$ cat config.mk
export PLATFORM = asap7
export DESIGN_NAME = mem_request_arbiter
export DESIGN_NICKNAME = d
export VERILOG_FILES = /design/src/rtl/mem_request_arbiter.sv
export SDC_FILE = /design/constraint.sdc
export NUM_CORES = 1
export LEC_CHECK = 0
export ABC_AREA = 1
export ABC_CLOCK_PERIOD_IN_PS = 1345
export BUFFER_PORTS_ARGS = -buffer_cell BUFx2_ASAP7_75t_R
export CORE_MARGIN = 0.75
export CORE_UTILIZATION = 45
export CORNER = WC
export CTS_CLUSTER_DIAMETER = 30
export CTS_CLUSTER_SIZE = 20
export DETAILED_ROUTE_END_ITERATION = 10
export HOLD_SLACK_MARGIN = 12.0
export PLACE_DENSITY = 0.69
export SYNTH_ARGS = -nofsm -noshare
export SYNTH_HDL_FRONTEND = slang
export SYNTH_SLANG_ARGS = --single-unit
$ cat constraint.sdc
# times in ps, capacitances in fF
create_clock -name clk -period 1345 [get_ports clk]
set_clock_uncertainty 15 [all_clocks]
set_input_delay 403.5 -clock clk [delete_from_list [all_inputs] [get_ports clk]]
set_output_delay 403.5 -clock clk [all_outputs]
set_load 1 [all_outputs]
$ cat src/rtl/mem_request_arbiter.sv
// Two-client round-robin arbiter in front of a split read/write memory controller port pair.
// Define ARB_STATS_EN to add saturating per-client grant counters.
module mem_request_arbiter #(
    parameter int unsigned DEPTH = 4
) (
    input  logic        clk,
    input  logic        reset,
    input  logic        c0_req,
    input  logic        c0_we,
    input  logic [15:0] c0_address,
    input  logic [15:0] c0_wdata,
    output logic        c0_gnt,
    output logic        c0_ret_ack,
    output logic [15:0] c0_ret_address,
    output logic [15:0] c0_ret_data,
    input  logic        c1_req,
    input  logic        c1_we,
    input  logic [15:0] c1_address,
    input  logic [15:0] c1_wdata,
    output logic        c1_gnt,
    output logic        c1_ret_ack,
    output logic [15:0] c1_ret_address,
    output logic [15:0] c1_ret_data,
    output logic        mc_wr_en,
    output logic        mc_rd_en,
    output logic [15:0] mc_wr_address,
    output logic [15:0] mc_rd_address,
    output logic [15:0] mc_wr_data,
    input  logic        mc_wr_ret_ack,
    input  logic        mc_rd_ret_ack,
    input  logic [15:0] mc_wr_ret_address,
    input  logic [15:0] mc_rd_ret_address,
    input  logic [15:0] mc_rd_ret_data,
    input  logic        drain_req,
    output logic        drain_done,
    output logic        err
`ifdef ARB_STATS_EN
    ,
    output logic [15:0] c0_grant_count,
    output logic [15:0] c1_grant_count
`endif
);

    localparam int unsigned PW = (DEPTH > 1) ? $clog2(DEPTH) : 1;
    localparam int unsigned CW = $clog2(DEPTH + 1);

    typedef enum logic [1:0] {S_RUN, S_DRAIN, S_DRAINED} state_t;
    state_t state, state_nxt;

    logic [DEPTH-1:0] rd_tag, wr_tag;
    logic [PW-1:0]    rd_wp, rd_rp, wr_wp, wr_rp;
    logic [CW-1:0]    rd_cnt, wr_cnt;
    logic             skid_vld, skid_client;
    logic [15:0]      skid_addr;
    logic             rr_ptr;

    logic        rd_head, wr_head;
    logic        rd_pop, wr_pop, wr_to_skid, skid_fire;
    logic        rd_room, wr_room, issue_ok, elig0, elig1, any_gnt;
    logic        g_id, g_we;
    logic [15:0] g_addr, g_data;
    logic        rd_push, wr_push, err_set;

    assign rd_head = rd_tag[rd_rp];
    assign wr_head = wr_tag[wr_rp];
    assign rd_room = rd_cnt < CW'(DEPTH);
    assign wr_room = wr_cnt < CW'(DEPTH);

    // A write whose client also gets a read this cycle parks in the skid slot;
    // the slot then drains on the first cycle that client is not receiving a read.
    always_comb begin
        rd_pop     = mc_rd_ret_ack && (rd_cnt != '0);
        wr_pop     = mc_wr_ret_ack && !skid_vld && (wr_cnt != '0);
        wr_to_skid = wr_pop && rd_pop && (rd_head == wr_head);
        skid_fire  = skid_vld && !(rd_pop && (rd_head == skid_client));
        err_set    = (mc_rd_ret_ack && (rd_cnt == '0)) ||
                     (mc_wr_ret_ack && (skid_vld || (wr_cnt == '0)));
    end

    always_comb begin
        issue_ok = (state == S_RUN) && !reset && !rd_pop && !wr_pop;
        elig0    = issue_ok && c0_req && (c0_we ? wr_room : rd_room);
        elig1    = issue_ok && c1_req && (c1_we ? wr_room : rd_room);
        c0_gnt   = elig0 && (!elig1 || !rr_ptr);
        c1_gnt   = elig1 && (!elig0 || rr_ptr);
        any_gnt  = c0_gnt || c1_gnt;
        g_id     = c1_gnt;
        g_we     = c1_gnt ? c1_we      : c0_we;
        g_addr   = c1_gnt ? c1_address : c0_address;
        g_data   = c1_gnt ? c1_wdata   : c0_wdata;
        rd_push  = any_gnt && !g_we;
        wr_push  = any_gnt && g_we;
    end

    logic [1:0]  ret_ack;
    logic [15:0] ret_addr [2];
    logic [15:0] ret_data [2];

    always_comb begin
        ret_ack     = '0;
        ret_addr[0] = '0;
        ret_addr[1] = '0;
        ret_data[0] = '0;
        ret_data[1] = '0;
        if (rd_pop) begin
            ret_ack[rd_head]  = 1'b1;
            ret_addr[rd_head] = mc_rd_ret_address;
            ret_data[rd_head] = mc_rd_ret_data;
        end
        if (wr_pop && !wr_to_skid) begin
            ret_ack[wr_head]  = 1'b1;
            ret_addr[wr_head] = mc_wr_ret_address;
        end
        if (skid_fire) begin
            ret_ack[skid_client]  = 1'b1;
            ret_addr[skid_client] = skid_addr;
        end
    end

    assign c0_ret_ack     = ret_ack[0];
    assign c1_ret_ack     = ret_ack[1];
    assign c0_ret_address = ret_addr[0];
    assign c1_ret_address = ret_addr[1];
    assign c0_ret_data    = ret_data[0];
    assign c1_ret_data    = ret_data[1];

    always_comb begin
        state_nxt = state;
        case (state)
            S_RUN:     if (drain_req) state_nxt = S_DRAIN;
            S_DRAIN:   if ((rd_cnt == '0) && (wr_cnt == '0) && !skid_vld && !mc_rd_en && !mc_wr_en)
                           state_nxt = S_DRAINED;
            S_DRAINED: if (!drain_req) state_nxt = S_RUN;
            default:   state_nxt = S_RUN;
        endcase
    end

    assign drain_done = (state == S_DRAINED);

    always_ff @(posedge clk or posedge reset) begin
        if (reset) begin
            state         <= S_RUN;
            rr_ptr        <= 1'b0;
            mc_rd_en      <= 1'b0;
            mc_wr_en      <= 1'b0;
            mc_rd_address <= '0;
            mc_wr_address <= '0;
            mc_wr_data    <= '0;
            rd_tag        <= '0;
            wr_tag        <= '0;
            rd_wp         <= '0;
            rd_rp         <= '0;
            wr_wp         <= '0;
            wr_rp         <= '0;
            rd_cnt        <= '0;
            wr_cnt        <= '0;
            skid_vld      <= 1'b0;
            skid_client   <= 1'b0;
            skid_addr     <= '0;
            err           <= 1'b0;
        end else begin
            state    <= state_nxt;
            mc_rd_en <= rd_push;
            mc_wr_en <= wr_push;
            if (rd_push) mc_rd_address <= g_addr;
            if (wr_push) begin
                mc_wr_address <= g_addr;
                mc_wr_data    <= g_data;
            end
            if (any_gnt) rr_ptr <= ~g_id;

            if (rd_push) begin
                rd_tag[rd_wp] <= g_id;
                rd_wp         <= rd_wp + 1'b1;
            end
            if (rd_pop) rd_rp <= rd_rp + 1'b1;
            case ({rd_push, rd_pop})
                2'b10:   rd_cnt <= rd_cnt + 1'b1;
                2'b01:   rd_cnt <= rd_cnt - 1'b1;
                default: ;
            endcase

            if (wr_push) begin
                wr_tag[wr_wp] <= g_id;
                wr_wp         <= wr_wp + 1'b1;
            end
            if (wr_pop) wr_rp <= wr_rp + 1'b1;
            case ({wr_push, wr_pop})
                2'b10:   wr_cnt <= wr_cnt + 1'b1;
                2'b01:   wr_cnt <= wr_cnt - 1'b1;
                default: ;
            endcase

            if (wr_to_skid) begin
                skid_vld    <= 1'b1;
                skid_client <= wr_head;
                skid_addr   <= mc_wr_ret_address;
            end else if (skid_fire) begin
                skid_vld <= 1'b0;
            end

            if (err_set) err <= 1'b1;
        end
    end

`ifdef ARB_STATS_EN
    always_ff @(posedge clk or posedge reset) begin
        if (reset) begin
            c0_grant_count <= '0;
            c1_grant_count <= '0;
        end else begin
            if (c0_gnt && (c0_grant_count != 16'hFFFF)) c0_grant_count <= c0_grant_count + 16'd1;
            if (c1_gnt && (c1_grant_count != 16'hFFFF)) c1_grant_count <= c1_grant_count + 16'd1;
        end
    end
`endif

endmodule
== After elaboration in Yosys (flattened, before gate mapping) ==
Cells that the tools add are included.
Operators by class
  add/subtract/negate cells: 8
  $mul: 0
  div/mod/pow operators: 0
  $lt $le $gt $ge: 20
  equality and inequality tests: 11
  shift-type cells: 0
  mux-type cells: 44
  bitwise gates (word level): 8
  reduce and logical (&&, ||, !) cells: 59
Operators with widths (count)
  $mux 32: 4
  $mux 16: 5
  $and 32x32->32: 2
  $bwmux 32: 2
  $demux 16 s1: 3
  $logic_and 1x1->1: 33
  $logic_not 1->1: 12
  $lt 2x3->1 const B: 4
  $mux 1: 12
  $mux 2: 6
  $pmux 3 s2: 2
  $add 2x1->2 const B: 4
  $bwmux 4: 2
  $add 3x1->3 const B: 2
  $eq 2x1->1 const B: 3
  $eq 2x2->1 const B: 3
  $ge 2x2->1 const B: 3
  $logic_not 3->1: 2
  $lt 1x2->1 const B: 3
  $lt 2x1->1 const B: 3
  $lt 3x3->1 const B: 2
  $ne 2x2->1 const B: 3
  $not 1->2: 3
  $pmux 2 s3: 1
  14 further kinds: 31
Word-level totals
  register bits after elaboration: 94
  bits in latches: 0
  bits in writable memories: 0
  ROM bits: 0
  logic and storage cells: 169
  memories kept: 0

== Longest topological paths before layout ==
Gate-level depths: netlist of run 1.
  depth in word-level cells: 15
  gate-level depth with buffers: 12

== Worst setup path after synthesis of run 1 ==
OpenSTA, ideal clock, no wires.
  kind: in2reg
  start point: in reset
  end point: reg mc_wr_address[10]
  data arrival time: 1149.0 ps
  path slack: 167.5 ps
  stages: 10
  buffers on the path: 2
  path through: INVx1 NAND3x1 AOI21x1 NAND2x1 OAI21x1 AOI21x1 BUFx6f BUFx3 NAND2x1 OAI21x1
Between the ends
  word-level cells in the longest chain between the ends: 11
Ends and longest elaborated chain
  from (decl): RTL line 7  | input logic reset,
  $logic_not 1->1 (no source line) (*)
  $logic_and 1x1->1 (*) (3 in series): RTL line 81  | issue_ok = (state == S_RUN) && !reset && !rd_pop && !wr_pop;
  $logic_and 1x1->1, on equally long branches (2 in series): RTL line 82, 83
  $logic_not 1->1, on equally long branches: RTL line 85, 84
  $logic_or 1x1->1, on equally long branches: RTL line 85, 84
  $logic_and 1x1->1, on equally long branches: RTL line 85, 84
  $mux 1 or $logic_or 1x1->1 (tied branches): RTL line 88, 86
  $logic_and 1x1->1: RTL line 92  | wr_push = any_gnt && g_we;
  to (signal assigned): RTL line 167  | mc_wr_address <= g_addr;
  to (decl): RTL line 26  | output logic [15:0] mc_wr_address,
Mark *: on every way between the ends. The rest lies on a longest branch, timed or not.
A chain may end at the register's enable or synchronous reset.

== Final worst setup path of run 1 ==
  start point: in mc_rd_ret_ack
  end point: out c0_ret_address[4]
Between the ends
  word-level cells in the longest chain between the ends: 8
Ends and longest elaborated chain
  from (decl): RTL line 30  | input logic mc_rd_ret_ack,
  $logic_and 1x1->1 (*): RTL line 72  | rd_pop = mc_rd_ret_ack && (rd_cnt != '0);
  $logic_and 1x1->1 (2 in series): RTL line 74  | wr_to_skid = wr_pop && rd_pop && (rd_head == wr_head);
  $logic_not 1->1: RTL line 110  | if (wr_pop && !wr_to_skid) begin
  $logic_and 1x1->1: RTL line 110
  $mux 32: RTL line 110
  $bwmux 32: RTL line 116  | ret_addr[skid_client] = skid_addr;
  $mux 32 (*): RTL line 114  | if (skid_fire) begin
  to (decl): RTL line 14  | output logic [15:0] c0_ret_address,
Marked as above.

==> key figures, run 1 <==
Status
  • Status: completed

CTS
  • Clock-pin transition on the worst setup and hold timing paths: about 43 ps
  • Total CTS buffers: 9
  • Clk root buf: BUFx4
  • # H-tree levels: 3
  • Later-pin clock latency in the skew report: slightly below 100 ps
  • CTS Hold Bufs: 0
  • CTS resizes: 0
  • Clock Tree Buf Depth: 2
  • # clock sinks: 94
  • CTS tree: done
  • Setup Fix Bufs, Post-CTS: 0

STA
  • Period utilization: roughly 93%
  • Slew Viols, Final: 0
  • Setup TNS: 0 ps
  • Tightest Pin Transition: around 270 ps
  • Final hold violation count: 0
  • RSZ-0062 raised after global routing: no
  • Achievable Freq: between 700 and 800 MHz
  • Slew HR: ~15%
  • Finish-stage setup viols: 0
  • Period minus WS final: ~1300 ps

Logic synthesis
  • Synth Instances: 762
  • Synth unique cells: 28
  • Async S/R FF share, synth: 100.0%
  • Synth top area share: 37.08%
  • Synthesized area: about 96 µm²
  • Register bit count reported by yosys: 94
  • Synth top area cells: DFFASRHQNx1 37%, NAND2x1 14%, OAI21x1 11%
  • Area leader, netlist: DFFASRHQNx1
  • Syn_area_per_cell: 0.1261 µm²
  • Warnings, synthesis: 1
  • Main synth FF type: DFFASRHQNx1
  • Post-synthesis sequential area ratio: a little under two fifths

Die
  • DIE AREA: 259.7 µm²
  • # rows: between 50 and 60
  • Die Wd: between 15 and 20 µm
  • Core box area: 208.6 µm²
  • Die H: ~16 µm
  • Initial Util: between 40 and 50%
  • Boundary pin count: between 200 and 250

Detailed routing
  • Vias per cell: 6.119
  • Via count: about 7.3k
  • Post-DR wirelength/cell: ~1.6 µm
  • TritonRoute pass-1 iters: 3
  • Total length of routed wires: just under 2000 µm
  • # DRC: 0
  • Final ANT Viol Nets: 0
  • DRT iter0 DRCs: 134

Worst setup path
  • Worst-path fanout max: 16
  • Req. time, crit path: 927 ps
  • Slowest CP cell: NOR2x1
  • Critical Path AT: roughly 830 ps
  • Nature of the critical path endpoint: output port
  • CP top delay family: simple AND/OR/NAND/NOR gates
  • Worst path buffer plus inverter count: 4
  • CP Class: in2out
  • Slowest Stage Delay on Critical Path: 130 ps
  • CP startpoint kind: primary input
  • Critical Path, Cell by Cell: BUFx2, OAI21x1, INVx1, NAND2x1, INVx1, NOR2x1, AOI21x1, NAND2x1, BUFx2

Min path
  • Hold Crit Class: reg2reg

Place
  • Post-DP HPWL: 1526 µm
  • Final GP Congestion: between 0.5 and 0.6
  • Placement-stage cell area: roughly 120 µm²
  • PortBufs: 240

Layout
  • Ant diodes: 0
  • Filler cell count: around 1.2k
  • Final #Nets: ~1.2k
  • Most frequent cells in the layout: 249 x BUFx2, 155 x NAND2x1, 137 x INVx1
  • Final core area utilization: between 50 and 60%
  • Commonest non-fill, non-tap cell in the layout: BUFx2
  • Area growth syn-to-layout: 24.77%
  • Final std cell area, no fill: 119.9 µm²
  • Share of layout cells above drive strength 1: 29.97%

Power and ir drop
  • Max VDD drop: ~0.86 mV
  • P per Cell Area: roughly 3000 nW/µm²
  • Leak Pwr: ~1100 nW

GRT
  • GR Util All Layers: around 9.2%
  • Global-route wire length before repair: around 3200 µm
  • Total grt overflow: 0
  • Largest net degree at the start of global routing: 65
  • Vias in the first global route: about 7.0k

Run
  • Max Cap Viol: 0
[stage by stage]
stage                     cells  hold WS [ps]  power (mW)  setup slack (ps)
after global routing       1187         68.41      0.3700             75.40
after floorplan             855         64.18      0.2668             167.5
after detailed placement   1172         66.74      0.3187             95.15
after global placement     1172         66.26      0.3171             103.2
after CTS                  1187         66.36      0.3553             94.43
final                      1187         65.41      0.3523             92.73
[flip-flops by register name, summed over array words and instances, names as in the netlist, 3 cells and up]
| register | cells |
|---|---|
| mc_rd_address | 16 |
| mc_wr_address | 16 |
| mc_wr_data | 16 |
| rd_cnt | 3 |
| rd_tag | 4 |
| skid_addr | 16 |
| wr_cnt | 3 |
| wr_tag | 4 |
[final timing paths]
check / slack, ps / depth (start not counted) / startpoint / endpoint
setup / recovery: 93 / 9 / mc_rd_ret_ack / c0_ret_address[4]
max in group asynchronous: 759 / 3 / reset / mc_rd_address[13]
hold / removal: 65 / 1 / skid_addr[0] / skid_addr[0]
hold reg to reg: 65 / 1 / skid_addr[0] / skid_addr[0]
min in group asynchronous: 335 / 2 / reset / mc_rd_en
setup reg to reg: 599 / 9 / rd_cnt[0] / skid_addr[8]
[cells by family (layout without fill, tap and decap cells)]
family / Yosys count / in the layout / share of synthesized area, %
DFF: 94 / 94 / 37.08
xor gates and xnor gates: 11 / 11 / 1.836
and+or+nand+nor: 293 / 293 / 28.43
AOI/OAI and AO/OA: 182 / 182 / 22.51
buffers and inverters: 181 / 407 / 10.10
other: 1 / 94 / 0.04551
[report_power, final]
group | leakage [nW] | internal (mW) | switching [mW] | total [mW]
logic | 879 | 0.0845 | 0.102 | 0.187
registers | 227 | 0.103 | 0.0240 | 0.128
clock network | 28.4 | 0.0151 | 0.0223 | 0.0374
total | 1130 | 0.203 | 0.148 | 0.352
[area by class of cell]
cell class | count | area [µm²] | share of cell area [%]
Tie cell | 94 | 4.112 | 3.429
Clock buffer | 11 | 1.298 | 1.082
Clock inverter | 4 | 0.3645 | 0.3040
Timing Repair Buffer | 252 | 18.50 | 15.43
Sequential cell | 94 | 35.63 | 29.71
Multi-Input combinational cell | 486 | 50.72 | 42.30
Tap cell | 106 | 3.091 | 2.577
Inverter | 140 | 6.197 | 5.167
[metal layers]
metal	vias to the layer above	track usage, %	routed length (µm)
M3	426	17.62	892
M1	2892	-	-
M7	-	0	0
M6	0	0	0
M2	3825	21.40	765
M5	0	2.959	88
M4	120	3.221	195
[Yosys cell counts, types with 2 or more instances]
| library cell | n |
|---|---|
| INVx1 | 138 |
| NOR2x2 | 3 |
| AO21x1 | 6 |
| XOR2x2 | 9 |
| AOI22x1 | 16 |
| AND3x1 | 25 |
| BUFx6f | 4 |
| NAND3x1 | 14 |
| XNOR2x2 | 2 |
| NOR2x1 | 52 |
| BUFx3 | 16 |
| OAI22x1 | 3 |
| AND2x2 | 35 |
| AOI21x1 | 60 |
| NAND2x1 | 155 |
| BUFx2 | 20 |
| NOR3x1 | 4 |
| OAI21x1 | 94 |
| DFFASRHQNx1 | 94 |
| NAND2x2 | 3 |
| INVx2 | 2 |
Note: power is estimated with default switching activity, not from simulation.
==> run 2, diff against run 1 <==
CAP_MARGIN = 20   (was unset)
PLACE_DENSITY = 0.72   (was 0.69)
SKIP_LAST_GASP = 1   (was unset)
==> run 2 against run 1 <==
Die area stayed put. Total power hardly changed. Final cell count is 0.17% higher. Setup slack better by 2.9 ps. Final area hardly changed. Clock power hardly changed. Worst hold slack hardly changed. Combinational power hardly changed. Register-to-register slack worse by 6 ps. Non-clock buffer count is 1 higher. Via count is 0.81% higher. Flip-flop and latch count stayed put. Largest power group unchanged.
==> key figures, run 2 (same netlist as run 1, synthesis figures left out) <==
Die
  • Die Wd: between 15 and 20 µm
  • # rows: 53
  • Boundary pin count: approximately 240
  • Core box area: ~210 µm²
  • Die H: 16.11 µm
  • DIE AREA: between 200 and 300 µm²
  • Initial Util: between 40% and 50%

Run
  • Max Cap Viol: 0

CTS
  • Setup Fix Bufs, Post-CTS: 0
  • Clock-pin transition on the worst setup and hold timing paths: ~42 ps
  • CTS tree: done
  • Total CTS buffers: 9
  • Later-pin clock latency in the skew report: between 90 and 100 ps
  • Clk root buf: BUFx4
  • # H-tree levels: 3
  • # clock sinks: 94
  • Clock Tree Buf Depth: 2
  • CTS resizes: 0
  • CTS Hold Bufs: 0

Detailed routing
  • TritonRoute pass-1 iters: 4
  • Final ANT Viol Nets: 0
  • M4 wire length: slightly above 200 µm
  • # DRC: 0
  • Post-DR wirelength/cell: between 1.5 and 2 µm
  • Total length of routed wires: about 2000 µm
  • WL M3: between 900 and 1000 µm
  • DRT iter0 DRCs: ~120
  • M2 wire length: 749 µm
  • Via count: 7,322
  • Vias per cell: 6.158

GRT
  • GR Util All Layers: 9.245%
  • Global-route wire length before repair: between 3000 and 4000 µm
  • GRT M2 Usage: 21.08%
  • Largest net degree at the start of global routing: 65
  • Total grt overflow: 0
  • M4 usage: 3.327%
  • Vias in the first global route: just under 7k
  • GR peak layer: M2
  • GRT M3 Usage: 18.02%

Worst setup path
  • Req. time, crit path: 927 ps
  • Worst Setup SP: mc_rd_ret_ack
  • CP endpoint: c0_ret_address[3]
  • R2r setup slk: around 590 ps
  • Reg-to-Reg Start: rd_cnt[0]
  • Critical Path AT: about 830 ps
  • Nature of the critical path endpoint: output port
  • CP startpoint kind: primary input
  • CP Class: in2out
  • Worst-path fanout max: 16
  • Reg-to-Reg End: skid_addr[2]
  • R2R cell count: 9

STA
  • Period minus WS final: about 1200 ps
  • Slack of the critical path: approximately 96 ps
  • Period utilization: 92.89%
  • Achievable Freq: 800.4 MHz
  • Slew HR: 14.66%
  • Tightest Pin Transition: about 270 ps
  • Slew Viols, Final: 0
  • Setup TNS: 0 ps
  • Finish-stage setup viols: 0
  • Final hold violation count: 0
  • RSZ-0062 raised after global routing: no

Layout
  • Final #Nets: 1,199
  • Area growth syn-to-layout: 24.86%
  • Ant diodes: 0
  • Share of layout cells above drive strength 1: ~30%
  • Commonest non-fill, non-tap cell in the layout: BUFx2
  • Most frequent cells in the layout: 250 x BUFx2, 155 x NAND2x1, 137 x INVx1
  • Filler cell count: 1,192

Place
  • Pre-CTS WS: 95.04 ps
  • Post-DP HPWL: roughly 1500 µm
  • Final GP Congestion: 0.5356
  • PortBufs: 240

Min path
  • Hold Crit Class: reg2reg

Power and ir drop
  • P per Cell Area: a little under 3000 nW/µm²
  • Tot Pwr: about 0.35 mW
  • Max VDD drop: roughly 0.87 mV
  • Leak Pwr: 1134 nW

Status
  • Status: completed
-- run 2: cell types whose count changed in the layout (fill, tap and decap cells not counted) --
cell | previous run | this run
BUFx2 | 249 | 250
BUFx3 | 1 | 3
BUFx6f | 1 | 0
INVx3 | 0 | 2
INVx4 | 4 | 2
INVx5 | 1 | 0
INVx6 | 0 | 1
-- run 2: worst min-delay path by stage --
stage                 startpoint                 to  slack [ps]  cells after the start
6_report            skid_addr[3]       skid_addr[3]          65                      1
5_1_grt             skid_addr[1]       skid_addr[1]          68                      1
4_1_cts             skid_addr[0]       skid_addr[0]          67                      1
3_5_place_dp   mc_rd_address[13]  mc_rd_address[13]          67                      1
3_3_place_gp        skid_addr[0]       skid_addr[0]          66                      1
2_1_floorplan   mc_rd_address[8]   mc_rd_address[8]          64                      1
-- run 2: worst max-delay path: stages --
cell and delay, ps:
BUFx2 34, OAI21x1 46, INVx1 43, NAND2x1 38, INVx1 32, NOR2x1 126
AOI21x1 41, NAND2x1 30, BUFx2 32
-- run 2: through the flow --
step           area [µm²]  hold slack [ps]  util, %  cells
2_1_floorplan       100.2            64.18        -    855
3_3_place_gp        118.3            66.32    56.69   1173
3_5_place_dp        118.3            66.96    56.69   1173
4_1_cts             120.0            66.57    57.52   1189
5_1_grt             120.0            68.48    57.52   1189
6_report            120.0            65.40    57.52   1189
-- run 2: layout make-up --
class,count,area [µm²],share of cell area (%)
tie cells,94,4.112,3.426
multi-input cells,486,50.72,42.27
inverters,140,6.197,5.163
repair buffers,253,18.53,15.44
well taps,106,3.091,2.576
flip-flops and latches,94,35.63,29.69
clock inverters,4,0.3499,0.2916
clock buffers,12,1.371,1.142
-- run 2: routing by layer --
metal / part of all wire (%) / vias up
M3: 47 / 459
M1: - / 2895
M5: 4.5 / 0
M6: 0 / 0
M4: 10 / 127
M2: 38 / 3841
M7: 0 / -
-- run 2: power by group --
part,switching (mW),internal (mW)
Sequential,0.0240,0.103
Combinational,0.102,0.0841
Clock,0.0219,0.0157
Total,0.148,0.203
